===== src/rtl/cmv_spi_master.sv =====
// rtl/cmv_spi_master.sv - 16-bit register-access SPI master for the CMV sensor config port.
// Optional macro CMV_SPI_READBACK_EN adds spi_miso capture into rd_data for read frames.
module cmv_spi_master #(
    parameter int SETUP_CYC = 2,
    parameter int HOLD_CYC  = 2
) (
    input  logic       FSM_Clk,
    input  logic       reset,
    input  logic       start,
    input  logic       rw,
    input  logic [6:0] addr,
    input  logic [7:0] wr_data,
    output logic       busy,
    output logic       done,
    output logic [7:0] rd_data,
    output logic       spi_en,
    output logic       spi_clk,
    output logic       spi_mosi,
    input  logic       spi_miso
);

    typedef enum logic [2:0] {
        IDLE,
        SETUP,
        SCK_LO,
        SCK_HI,
        HOLD
    } state_t;

    // Counters are loaded with N-1 so the state exits after exactly N cycles.
    localparam logic [3:0] SETUP_LD = 4'(SETUP_CYC - 1);
    localparam logic [3:0] HOLD_LD  = 4'(HOLD_CYC - 1);

    state_t      r_state;
    logic [15:0] r_shift;
    logic [3:0]  r_bit;
    logic [3:0]  r_cnt;
    logic        r_busy;
    logic        r_done;
    logic        r_spi_en;
    logic        r_spi_clk;
    logic        r_spi_mosi;

`ifdef CMV_SPI_READBACK_EN
    logic       r_rw;
    logic [7:0] r_rx;
    logic [7:0] r_rd_data;
`else
    logic w_unused_miso;
    assign w_unused_miso = spi_miso;
`endif

    always_ff @(posedge FSM_Clk) begin
        if (reset) begin
            r_state    <= IDLE;
            r_shift    <= 16'h0000;
            r_bit      <= 4'd0;
            r_cnt      <= 4'd0;
            r_busy     <= 1'b0;
            r_done     <= 1'b0;
            r_spi_en   <= 1'b0;
            r_spi_clk  <= 1'b0;
            r_spi_mosi <= 1'b0;
`ifdef CMV_SPI_READBACK_EN
            r_rw       <= 1'b0;
            r_rx       <= 8'h00;
            r_rd_data  <= 8'h00;
`endif
        end else begin
            r_done <= 1'b0;
            case (r_state)
                IDLE: begin
                    if (start) begin
                        r_shift  <= {rw, addr, wr_data};
                        r_bit    <= 4'd15;
                        r_cnt    <= SETUP_LD;
                        r_busy   <= 1'b1;
                        r_spi_en <= 1'b1;
                        r_state  <= SETUP;
`ifdef CMV_SPI_READBACK_EN
                        r_rw     <= rw;
`endif
                    end
                end
                SETUP: begin
                    if (r_cnt == 4'd0) begin
                        r_spi_mosi <= r_shift[15];
                        r_state    <= SCK_LO;
                    end else begin
                        r_cnt <= r_cnt - 4'd1;
                    end
                end
                SCK_LO: begin
                    r_spi_clk <= 1'b1;
                    r_state   <= SCK_HI;
                end
                SCK_HI: begin
                    // The falling point: advance the frame and take the sensor's bit.
                    r_spi_clk <= 1'b0;
                    r_shift   <= {r_shift[14:0], 1'b0};
`ifdef CMV_SPI_READBACK_EN
                    r_rx      <= {r_rx[6:0], spi_miso};
`endif
                    if (r_bit == 4'd0) begin
                        r_spi_mosi <= 1'b0;
                        r_cnt      <= HOLD_LD;
                        r_state    <= HOLD;
                    end else begin
                        r_bit      <= r_bit - 4'd1;
                        r_spi_mosi <= r_shift[14];
                        r_state    <= SCK_LO;
                    end
                end
                HOLD: begin
                    if (r_cnt == 4'd0) begin
                        r_spi_en <= 1'b0;
                        r_busy   <= 1'b0;
                        r_done   <= 1'b1;
                        r_state  <= IDLE;
`ifdef CMV_SPI_READBACK_EN
                        if (!r_rw) begin
                            r_rd_data <= r_rx;
                        end
`endif
                    end else begin
                        r_cnt <= r_cnt - 4'd1;
                    end
                end
                default: r_state <= IDLE;
            endcase
        end
    end

    assign busy     = r_busy;
    assign done     = r_done;
    assign spi_en   = r_spi_en;
    assign spi_clk  = r_spi_clk;
    assign spi_mosi = r_spi_mosi;
`ifdef CMV_SPI_READBACK_EN
    assign rd_data  = r_rd_data;
`else
    assign rd_data  = 8'h00;
`endif

endmodule


===== config.mk =====
export PLATFORM = asap7
export DESIGN_NAME = cmv_spi_master
export DESIGN_NICKNAME = d
export VERILOG_FILES = /design/src/rtl/cmv_spi_master.sv
export SDC_FILE = /design/constraint.sdc
export NUM_CORES = 1
export LEC_CHECK = 0
export BUFFER_PORTS_ARGS = -buffer_cell BUFx4_ASAP7_75t_R
export CAP_MARGIN = 20
export CORE_MARGIN = 2
export CORE_UTILIZATION = 55
export CORNER = TC
export DETAILED_ROUTE_END_ITERATION = 10
export PLACE_DENSITY = 0.8
export REMOVE_ABC_BUFFERS = 1
export SLEW_MARGIN = 0
export SYNTH_ARGS = -nofsm -noshare
export SYNTH_HDL_FRONTEND = slang
export SYNTH_SLANG_ARGS = --single-unit

===== constraint.sdc =====
# times in ps, capacitances in fF
create_clock -name FSM_Clk -period 360 [get_ports FSM_Clk]
set_clock_uncertainty 20 [all_clocks]
set_input_delay 18 -clock FSM_Clk [delete_from_list [all_inputs] [get_ports FSM_Clk]]
set_output_delay 18 -clock FSM_Clk [all_outputs]
set_load 3 [all_outputs]

# After elaboration in Yosys (flattened, before gate mapping)
# Index checks and enable logic that the tools add are counted.
# W data, S select, Z words.
word_totals:
  reg_bits: 31
  elab_cells: 59
classes:
  n_addsub: 2
  eq_ne: 10
  n_mux: 22
  bitwise_logic: 1
  n_reduce_logical: 16
ops:
  columns: ["cell", "count"]
  rows:
  - ["$pmux W16 S2", 1]
  - ["$mux W4", 5]
  - ["$mux W16", 1]
  - ["$pmux W3 S5", 1]
  - ["$mux W3", 4]
  - ["$ne A2 B2 Y1 const B", 6]
  - ["$pmux W4 S3", 1]
  - ["$reduce_and A3 Y1", 3]
  - ["$logic_not A4 Y1", 2]
  - ["$pmux W4 S2", 1]
  - ["$reduce_bool A2 Y1", 4]
  - ["$sub A4 B1 Y4 const B", 2]
  - ["$eq A3 B2 Y1 const B", 2]
  - ["$pmux W1 S2", 3]
  - ["$mux W1", 5]
  - ["$reduce_and A2 Y1", 2]
  - ["$reduce_and A4 Y1", 1]
  - ["$reduce_or A2 Y1", 2]
  - ["$eq A3 B1 Y1 const B", 1]
  - ["$eq A3 B3 Y1 const B", 1]
  - ["$logic_not A3 Y1", 1]
  - ["$reduce_bool A3 Y1", 1]
  - ["$not A1 Y1", 1]

# Logic depth before layout (Yosys ltp)
# Gate-level depths: netlist of the first run.
depth:
  ltp_word: 4
  ltp_mapped: 8

# Least setup slack after synthesis of the first run
# Ideal clock, no wire load.
synth_timing:
  path_type: "flip-flop to flip-flop"
  startpoint: "reg r_cnt[0]"
  endpoint: "reg r_cnt[1]"
  setup_ps: 20.3
  arrival_ps: 230.9
  required_ps: 319.7
  slack_ps: 88.8
  path_stages_with_launch: 8
  synth_period_minus_slack_ps: 271.2
  path_cell_list: "DFFHQNx1 -> BUFx6f -> AND4x2 -> NOR3x1 -> OR4x1 -> BUFx6f -> OAI21x1 -> AO32x2"
synth_via:
  elab_chain_len: 3
synth_lines:
  columns: ["item", "line_no", "source"]
  rows:
  - ["start, declared", "37", "logic [3:0] r_cnt;"]
  - ["start signal, assigned", "90", "r_cnt <= r_cnt - 4'd1;"]
  - ["start signal, assigned", "126", "r_cnt <= r_cnt - 4'd1;"]
  - ["$sub A4 B1 Y4 / $logic_not A4 Y1 (equally long branches)", null, null]
  - ["$mux W4 / $ne A2 B2 Y1 (equally long branches)", null, null]
  - ["$pmux W4 S3 / $reduce_and A4 Y1 (equally long branches)", null, null]
# Parallel ways exist; a longest one is shown, timed or not. The select of a mux whose other input is x is not followed.
# A chain may end at the register's enable or synchronous reset.

# Worst setup path after layout of the first run
layout_timing:
  startpoint: "reg r_state[2]"
  endpoint: "reg r_cnt[1]"
layout_via:
  elab_chain_len: 4
layout_lines:
  columns: ["item", "line_no", "source"]
  rows:
  - ["start, declared", "34", "state_t r_state;"]
  - ["start signal, assigned", "55", "r_state <= IDLE;"]
  - ["start signal, assigned", "79", "r_state <= SETUP;"]
  - ["start signal, assigned", "88", "r_state <= SCK_LO;"]
  - ["$eq A3 B3 Y1 / $eq A3 B1 Y1 (equally long branches)", "71", "case (r_state)"]
  - ["$reduce_or A2 Y1 (no line)", null, null]
  - ["$ne A2 B2 Y1 (no line) / $reduce_bool A3 Y1 (equally long branches)", null, null]
  - ["$reduce_and A4 Y1 (no line)", null, null]
# Parallel ways exist; a longest one is shown, timed or not.

==> results of run 1 <==
## stage by stage
| step | util [%] | hold WS (ps) | total power, µW | setup slack (ps) | std cells |
|---|---|---|---|---|---|
| after floorplan | - | -7.29 | 206 | 59.1 | 163 |
| after CTS | 69.1 | 5.01 | 292 | 54.3 | 261 |
| after global placement | 63.5 | 31.9 | 223 | 58.0 | 233 |
| after detailed placement | 63.5 | 32.4 | 224 | 54.5 | 233 |
| final | 69.1 | 5.83 | 291 | 54.3 | 261 |
| after global routing | 69.1 | 2.93 | 300 | 44.5 | 261 |
## registers in the layout, indices dropped and copies added (netlist names)
name / flops
r_shift: 16
r_bit: 4
r_cnt: 4
r_state: 3
done: 1
spi_clk: 1
spi_en: 1
spi_mosi: 1
## cell usage after synthesis
| library cell | number |
|---|---|
| DFFHQNx1 | 31 |
| INVx1 | 30 |
| AOI21x1 | 17 |
| AO221x1 | 14 |
| BUFx2 | 14 |
| AND3x1 | 8 |
| OA211x2 | 7 |
| NAND2x1 | 6 |
| NOR2x1 | 6 |
| OA21x2 | 6 |
| BUFx6f | 5 |
| OR3x1 | 5 |
| AND2x2 | 4 |
| AO21x1 | 3 |
| AOI211x1 | 2 |
| NOR3x1 | 2 |
| OAI21x1 | 2 |
| XNOR2x2 | 2 |
| AND2x4 | 1 |
| AND3x2 | 1 |
| AND4x1 | 1 |
| AND4x2 | 1 |
| AO22x1 | 1 |
| AO32x2 | 1 |
| BUFx3 | 1 |
| OAI22x1 | 1 |
| OR2x2 | 1 |
| OR4x1 | 1 |
| OR5x1 | 1 |
| TIELOx1 | 1 |
## path summary, 6_finish.rpt
| path | start | endpoint | slack, ps | cells after the start |
|---|---|---|---|---|
| setup reg to reg | r_state[2] | r_cnt[1] | 54 | 5 |
| hold reg to reg | r_shift[2] | r_shift[2] | 31 | 1 |
| hold / removal | wr_data[0] | r_shift[0] | 6 | 4 |
| setup / recovery | r_state[2] | r_cnt[1] | 54 | 5 |
## routing by layer
metal | routed length (µm) | part of all wire (%)
M2 | 142 | 35
M3 | 188 | 47
M4 | 43 | 11
M5 | 29 | 7.2
M6 | 0 | 0
M7 | 0 | 0
## worst max-delay path: stages, from the launching register on
cell      delay (ps)
DFFHQNx1          85
INVx1             35
OA211x2           48
OR4x1             60
OAI21x1           14
AO32x2            31
## power groups by stage
| stage | Sequential [µW] | Clock (µW) | Combinational, µW |
|---|---|---|---|
| 2_1_floorplan | 142 | 0 | 64.2 |
| 6_report | 140 | 67.3 | 84.3 |
| 3_5_place_dp | 144 | 0 | 80.6 |
| 3_3_place_gp | 143 | 0 | 79.2 |
| 4_1_cts | 140 | 68.1 | 84.7 |
| 5_1_grt | 141 | 71.0 | 88.1 |
## layout make-up
| cell class | count | area [µm²] | share of cell area, % |
|---|---|---|---|
| Timing Repair Buffer | 44 | 3.89 | 14.2 |
| Clock buffer | 7 | 0.685 | 2.51 |
| Tap cell | 46 | 1.34 | 4.90 |
| Multi-Input combinational cell | 94 | 10.7 | 39.0 |
| Sequential cell | 31 | 9.04 | 33.0 |
| Inverter | 30 | 1.31 | 4.80 |
| Clock inverter | 1 | 0.0729 | 0.267 |
| Tie cell | 8 | 0.350 | 1.28 |
## cells by family (layout without fill, tap and decap cells)
logic type / count (synthesis) / in the layout / synth area share [%]
AO/OA/AOI/OAI: 54 / 54 / 29.3
XOR/XNOR: 2 / 2 / 1.40
buffers and inverters: 50 / 82 / 13.8
flip-flops: 31 / 31 / 39.5
other: 1 / 8 / 0.191
AND/OR/NAND/NOR: 38 / 38 / 15.9
==> results.md, run 1 <==
- DR vias/cell: a little over 6
- CP Max Fanout: 9
- Die area: ~110 µm²
- Max Cap Violations: 0
- Layout fillers: 203
- Routed Antenna Nets: 0
- Crit path arrival time: 325 ps
- Most frequent cells in the layout: 31 x DFFHQNx1, 30 x INVx1, 25 x BUFx2
- Crit share post-route: around 85%
- Setup Crit Path Kind: reg2reg
- Final Critical Period: 306 ps
- CTS tree: done
- Final Max Slew Viols: 0
- Final instance area: 27.4 µm²
- Slew @ Worst Pin: 80.7 ps
- Hold Violations, Final: 0
- Int Power: 199 µW
- Num rows: 23
- Clock buffer count from CTS: 5
- Worst min-delay path category: in2reg
- Commonest non-fill, non-tap cell in the layout: DFFHQNx1
- Starting Density: 57.8%
- # diodes: 0
- First-pass GRT wire length: 655 µm
- Clock power share: 23.1%
- Final count of negative-setup-slack endpoints: 0
- GRT M3 Usage: 9.02%
- Drt total wl: 403 µm
- Worst Setup Start Kind: flip-flop
- Max Fclk: 3.27 GHz
- Clk slew on worst S/H paths: roughly 31 ps
- Height of the die: 10.5 µm
- Pin count of the biggest net entering global routing: 20
- Synth area leaders: DFFHQNx1 39%, AO221x1 8.9%, AOI21x1 8.7%, INVx1 5.7%, BUFx2 4.5%
- PortBufs: 23
- Library cells used by synthesis: 30
- Routed vias: approximately 1600
- First-pass DRT Iterations: 3
- Top Ports: 33
- Post-CTS Setup Bufs: 0
- Worst Path Required: 380 ps
- #FFs+latches synth: 31
- Status: finished clean
- Placement Cell Area: 25.1 µm²
- Crit. End Element: flip-flop
- M4 Use GR: 2.62%
- Rel. slew slack: 74.8%
- Psw: 92.4 µW
- Area leader, netlist: DFFHQNx1
- Global placement routability congestion: 0.504
- CORE AREA: 39.6 µm²
- TNS Setup: 0 ps
- Synth Instances: 176
- Worst-case clock buffer depth: 2
- DP Wirelength: 304 µm
- Peak supply drop: 2890 µV
- Cts repair resizes: 0
- Clock Sink Count: 31
- WL/cell: approximately 1.5 µm
- All-Layer GR Usage: 4.54%
- Netlist Area Pre-Place: 22.9 µm²
- Worst skew pair latency: 51 ps
- Switch share: around a third
- M2 GRT Util: 8.28%
- Area growth, synth to finish: 19.5%
- Yosys top cell area share: 39.5%
- Logic pwr share: around 29%
- Number of global-route vias before repair: approximately 1500
- Sequential share of power: between 40 and 50%
- DR iter-0 viols: 63
- H-tree depth: 2
- Sequential share of the synthesized area: between 30 and 40%
- RSZ-0062 raised after global routing: no
- Syn avg cell area: between 0.1 and 0.15 µm²
- P per Cell Area: 10600 nW/µm²
- DRC Markers: 0
- GR peak layer: M3
- Clk root buf: BUFx2
- Gr ovfl total: 0
- Final nets: roughly 230
- Hold buffers post-CTS: 20
- Leak: around 0.021 µW
- Die Wd: approximately 10 µm
- Yosys warnings: 1
- Share of layout cells above drive strength 1: 35.3%
Power figures use the tool's default switching activity.
==> run 2: changes to the inputs <==
--- a/config.mk
+++ b/config.mk
@@ -8,10 +8,10 @@
 export BUFFER_PORTS_ARGS = -buffer_cell BUFx4_ASAP7_75t_R
 export CAP_MARGIN = 20
 export CORE_MARGIN = 2
-export CORE_UTILIZATION = 55
+export CORE_UTILIZATION = 50
 export CORNER = TC
 export DETAILED_ROUTE_END_ITERATION = 10
-export PLACE_DENSITY = 0.8
+export PLACE_DENSITY = 0.77
 export REMOVE_ABC_BUFFERS = 1
 export SLEW_MARGIN = 0
 export SYNTH_ARGS = -nofsm -noshare
==> constraint.sdc (replaced) <==
# times in ps, capacitances in fF
create_clock -name FSM_Clk -period 260 [get_ports FSM_Clk]
set_clock_uncertainty 20 [all_clocks]
set_input_delay 13 -clock FSM_Clk [delete_from_list [all_inputs] [get_ports FSM_Clk]]
set_output_delay 13 -clock FSM_Clk [all_outputs]
set_load 3 [all_outputs]
==> run 2 against run 1 <==
Against the previous run:
- the flow now finishes with violations (negative setup slack)
- die area grew 6.1%
- worst setup slack got worse by 62 ps
- via count increased by 8.0%
- sequential power grew 35%
- routed wire length grew 15%
- final area grew 10%
==> results.md, run 2 (synthesis gave the netlist of run 1 again) <==
- Height of the die: 10.8 µm
- Logic pwr share: ~35%
- Final Max Slew Viols: 0
- Reg2Reg Setup Slack: -8 ps
- WL M3: around 230 µm
- Clock buffer count from CTS: 5
- Wire length on M2: ~160 µm
- Critical-path cell list: AND2x4 > OA211x2 > OR4x2 > OAI21x1 > AND3x2
- Inst Count DP: 254
- Reg-to-Reg End: r_cnt[3]
- Worst Path Required: 280 ps
- R2R Path Start: r_state[0]
- Leak: 0.0260 µW
- Worst path max stage delay: around 70 ps
- Die area: 116 µm²
- Gr ovfl total: 0
- Area growth, synth to finish: 31.8%
- Routed Antenna Nets: 0
- Most frequent cells in the layout: 31 x DFFHQNx1, 30 x INVx1, 25 x BUFx2
- Worst-case clock buffer depth: 2
- Worst Setup Start Kind: flip-flop
- Non-Filler Instances: 289
- CTS tree: done
- Crit share post-route: 103%
- Number of global-route vias before repair: 1727
- Slew @ Worst Pin: about 90 ps
- R2R depth: 5
- Layout fillers: 212
- DR vias/cell: 6.00
- Final Critical Period: 268 ps
- Max Fclk: between 3 and 4 GHz
- Hold Violations, Final: 0
- Commonest non-fill, non-tap cell in the layout: DFFHQNx1
- Switch share: 31.4%
- All-Layer GR Usage: 4.99%
- Share of layout cells above drive strength 1: 43.2%
- Worst skew pair latency: 52 ps
- Sequential share of power: 42.9%
- Routed vias: between 1500 and 2000
- Crit-path slowest cell: DFFHQNx1
- Final WS setup: -7.86 ps
- Sequential Area: 9.04 µm²
- Biggest regs: r_shift (16), r_bit (4), r_cnt (4)
- Hold depth: 5
- Crit path arrival time: 287 ps
- Max Used Layer: M5
- M4 wire len: 45 µm
- Worst min-delay path endpoint: r_shift[4]
- Crit. End Element: flip-flop
- Clock Sink Count: 31
- Clock power share: approximately 22%
- Rel. slew slack: a little under three quarters
- Top Ports: 33
- Clk root buf: BUFx2
- Biggest register: r_shift
- Peak supply drop: roughly 3200 µV
- Final nets: 260
- DR iter-0 viols: 27
- WL/cell: 1.61 µm
- # diodes: 0
- Top delay family on crit path: simple AND/OR/NAND/NOR gates
- Buffers & Inverters on Critical Path: 0
- Worst min-delay path category: in2reg
- H-tree depth: 2
- Starting Density: roughly 53%
- Global placement routability congestion: 0.544
- CORE AREA: around 43 µm²
- Psw: 138 µW
- Hold Startpoint: wr_data[4]
- Final count of negative-setup-slack endpoints: 3
- Clk slew on worst S/H paths: 32 ps
- Violations in the final reports: negative setup slack
- Status: finished with violations
- P per Cell Area: about 15000 nW/µm²
- Die Wd: roughly 11 µm
- Max Cap Violations: 0
- Setup Crit Path Kind: reg2reg
- Int Power: 301 µW
- DRC Markers: 0
- Drt total wl: roughly 460 µm
- First-pass GRT wire length: 735 µm
- Footprint of the multi-input gates: 10.8 µm²
- CP Max Fanout: 6
- Num rows: 24
- First-pass DRT Iterations: 2
- Pin count of the biggest net entering global routing: 23
- PortBufs: 23
- Largest register FFs: 16
- RSZ-0062 raised after global routing: yes
- DP Wirelength: 336 µm
- Overall Power: 439 µW
-- run 2: per-layer routing --
layer	GRT usage, %	up-vias
M1	-	716
M2	9.09	906
M3	10.3	87
M4	2.39	25
M5	2.49	0
M6	0	0
M7	0	-
-- run 2: worst max path at each step --
stage / startpoint / to / slack (ps) / cells after the start
finish: r_state[0] / r_cnt[3] / -8 / 5
global route: r_state[0] / r_cnt[3] / -12 / 5
CTS: r_state[0] / r_cnt[3] / -7 / 5
detailed placement: r_state[1] / r_cnt[1] / -13 / 5
global placement: r_state[1] / r_cnt[1] / -10 / 5
floorplan: r_state[1] / r_cnt[1] / -41 / 5
-- run 2: final cells by class --
cell class | instances | area share [%]
Tap cell | 48 | 4.64
Clock buffer | 7 | 2.27
Inverter | 30 | 4.35
Timing Repair Buffer | 70 | 21.4
Multi-Input combinational cell | 94 | 36.0
Tie cell | 8 | 1.16
Clock inverter | 1 | 0.242
Sequential cell | 31 | 30.0
-- run 2: tightest hold or removal path, delay by kind of cell --
family          cells  cell delay (ps)
compound gates      2               34
buf+inv             3               46
-- run 2: timing repair --
| item | CTS | global route |
|---|---|---|
| pin swaps | 6 | 2 |
| setup buffers | 0 | 7 |
| gates resized for setup | 2 | 2 |
| endpoints found under the setup margin | 7 | 7 |
| hold buffers | 19 | 1 |
| hold endpoints to repair | 23 | 1 |
-- run 2: metrics by stage --
step                      TNS, ps  cell area [µm²]  hold WS, ps  worst slack, ps  utilization (%)
after floorplan              -176             21.4        -12.3            -40.9                -
after global placement      -25.7             27.1         32.0            -10.1             62.4
after detailed placement    -34.1             27.1         32.6            -12.9             62.4
after CTS                   -16.8             29.3        0.242            -7.37             67.5
after global routing        -32.0             30.2        0.706            -12.1             69.5
final                       -19.8             30.2         2.28            -7.86             69.5
-- run 2: power groups by stage --
stage          logic (µW)  clock network, µW  registers, µW
6_report              156               95.1            189
5_1_grt               162               99.1            190
4_1_cts               146               95.2            189
3_5_place_dp          140                  0            195
3_3_place_gp          137                  0            194
2_1_floorplan        89.0                  0            197
==> run 3: changes to the inputs <==
--- a/config.mk
+++ b/config.mk
@@ -5,12 +5,12 @@
 export SDC_FILE = /design/constraint.sdc
 export NUM_CORES = 1
 export LEC_CHECK = 0
-export BUFFER_PORTS_ARGS = -buffer_cell BUFx4_ASAP7_75t_R
 export CAP_MARGIN = 20
 export CORE_MARGIN = 2
-export CORE_UTILIZATION = 50
+export CORE_UTILIZATION = 56
 export CORNER = TC
 export DETAILED_ROUTE_END_ITERATION = 10
+export DONT_BUFFER_PORTS = 1
 export PLACE_DENSITY = 0.77
 export REMOVE_ABC_BUFFERS = 1
 export SLEW_MARGIN = 0
==> run 3 against run 2 <==
Against the previous run:
- the flow now finishes without violations
- combinational power decreased by 3%
- count of clock-buffer cells in the layout up 1
- core utilization up 9.0 points
- via count up 7.4%
- highest routed layer unchanged
- largest power group unchanged
- final cell count increased by 5.2%
- first-iteration DRC count grew 30%
- hold slack better by 0.18 ps
==> results.md, run 3 (synthesis gave the netlist of run 1 again) <==
- Routed Antenna Nets: 0
- Final count of negative-setup-slack endpoints: 0
- P per Cell Area: 15000 nW/µm²
- Worst skew pair latency: 51 ps
- Worst min-delay path category: in2reg
- Final Critical Period: 259 ps
- Layout fillers: 172
- H-tree depth: 2
- # diodes: 0
- Most frequent cells in the layout: 65 x BUFx2, 31 x DFFHQNx1, 29 x INVx1
- Worst-case clock buffer depth: 2
- Commonest non-fill, non-tap cell in the layout: BUFx2
- Footprint of the multi-input gates: ~11 µm²
- Crit share post-route: 99.8%
- CORE AREA: ~40 µm²
- Crit. End Element: flip-flop
- RSZ-0062 raised after global routing: yes
- Leak: 0.0265 µW
- Fin Hold WS: 2.46 ps
- CTS tree: done
- R2R Path Start: r_state[0]
- CP Max Fanout: 6
- Die area: 108 µm²
- Reg-to-Reg End: r_cnt[1]
- Setup Crit Path Kind: reg2reg
- Sequential Area: 9.04 µm²
- Share of layout cells above drive strength 1: 47.3%
- First-pass GRT wire length: 829 µm
- Gr ovfl total: 0
- Height of the die: roughly 10 µm
- Clock buffer count from CTS: 5
- Starting Density: approximately three fifths
- Area growth, synth to finish: 34.5%
- Overall Power: around 460 µW
- Biggest register: r_shift
- R2R depth: 5
- DR iter-0 viols: 35
- Crit path arrival time: between 200 and 300 ps
- Drt total wl: 498 µm
- Peak supply drop: between 5000 and 6000 µV
- Global placement routability congestion: ~0.54
- Largest register FFs: 16
- Number of global-route vias before repair: 1825
- Final Max Slew Viols: 0
- Clock Sink Count: 31
- Biggest regs: r_shift (16), r_bit (4), r_cnt (4)
- Worst Setup Start Kind: flip-flop
- Clk slew on worst S/H paths: 31 ps
- Worst Path Required: 283 ps
- DP Wirelength: around 330 µm
- Max Fclk: 3.85 GHz
- DR vias/cell: 6.13
- Clk root buf: BUFx2
- PortBufs: 0
- Pin count of the biggest net entering global routing: 24
- Hold depth: 5
- CP startpoint: r_state[0]
- Status: finished clean
- First-pass DRT Iterations: 5
- Rel. slew slack: 71.4%
- DRC Markers: 0
- Top Ports: 33
- All-Layer GR Usage: under 10%
- Num rows: 23
- Final nets: 277
- Hold Startpoint: rw
- WL/cell: approximately 1.6 µm
- Worst min-delay path endpoint: r_shift[15]
- Slew @ Worst Pin: 91.4 ps
- Die Wd: 10.4 µm
- Max Cap Violations: 0
- Routed vias: 1863
- Reg2Reg Setup Slack: 0.5 ps
- Hold Violations, Final: 0
run 3: changes by cell type in the layout (fill, tap and decap cells not counted), sizes merged:
| cell | previous run | this run |
|---|---|---|
| INV | 31 | 30 |
| BUF | 77 | 95 |
run 3: worst max-delay path by stage:
stage | to | slack [ps] | cells after the start
floorplan | r_cnt[1] | -41 | 5
global placement | r_cnt[3] | -8 | 5
detailed placement | r_cnt[1] | -12 | 5
CTS | r_cnt[3] | -4 | 5
global route | r_cnt[1] | -4 | 5
finish | r_cnt[1] | 0.5 | 5
run 3: cell type report:
class	instances	share of cell area, %
clock buffer	8	3.36
tie	8	1.14
tap	46	4.36
multi-input combinational	94	34.8
timing repair buffer	87	22.6
sequential	31	29.4
inverter	30	4.31
run 3: per-layer routing:
layer  wire length [µm]  up-vias  GRT usage (%)
M3                  248      141           12.1
M7                    0        -              0
M4                   56       25           2.68
M6                    0        0              0
M5                   28        0           2.34
M2                  164      947           10.6
M1                    -      750              -
run 3: power breakdown:
part | total (µW) | internal (µW) | switching (µW)
registers | 189 | 173 | 16.3
logic | 152 | 79.2 | 72.5
clock network | 122 | 71.5 | 50.6
run 3: worst max-delay path: stages, from the launching register on:
cell	delay, ps
DFFHQNx1	70
AND2x4	29
OA211x2	37
OR4x2	55
OAI21x1	12
AO32x2	28
run 3: repair_timing:
item,4_1_cts,5_1_grt
pin swaps,6,11
hold buffers,61,0
gates resized for setup,1,2
endpoints found under the hold margin,31,0
setup buffers,0,7
setup endpoints to repair,4,19
run 3: stage by stage:
step | cell area (µm²) | instances | setup TNS (ps) | utilization, % | setup WS, ps
5_1_grt | 30.8 | 304 | -13.6 | 78.5 | -3.90
4_1_cts | 30.2 | 298 | -9.14 | 76.9 | -3.66
2_1_floorplan | 21.4 | 163 | -176 | - | -40.9
3_5_place_dp | 24.7 | 229 | -30.8 | 62.9 | -11.9
6_report | 30.8 | 304 | 0 | 78.5 | 0.519
3_3_place_gp | 24.7 | 229 | -20.7 | 62.9 | -8.23
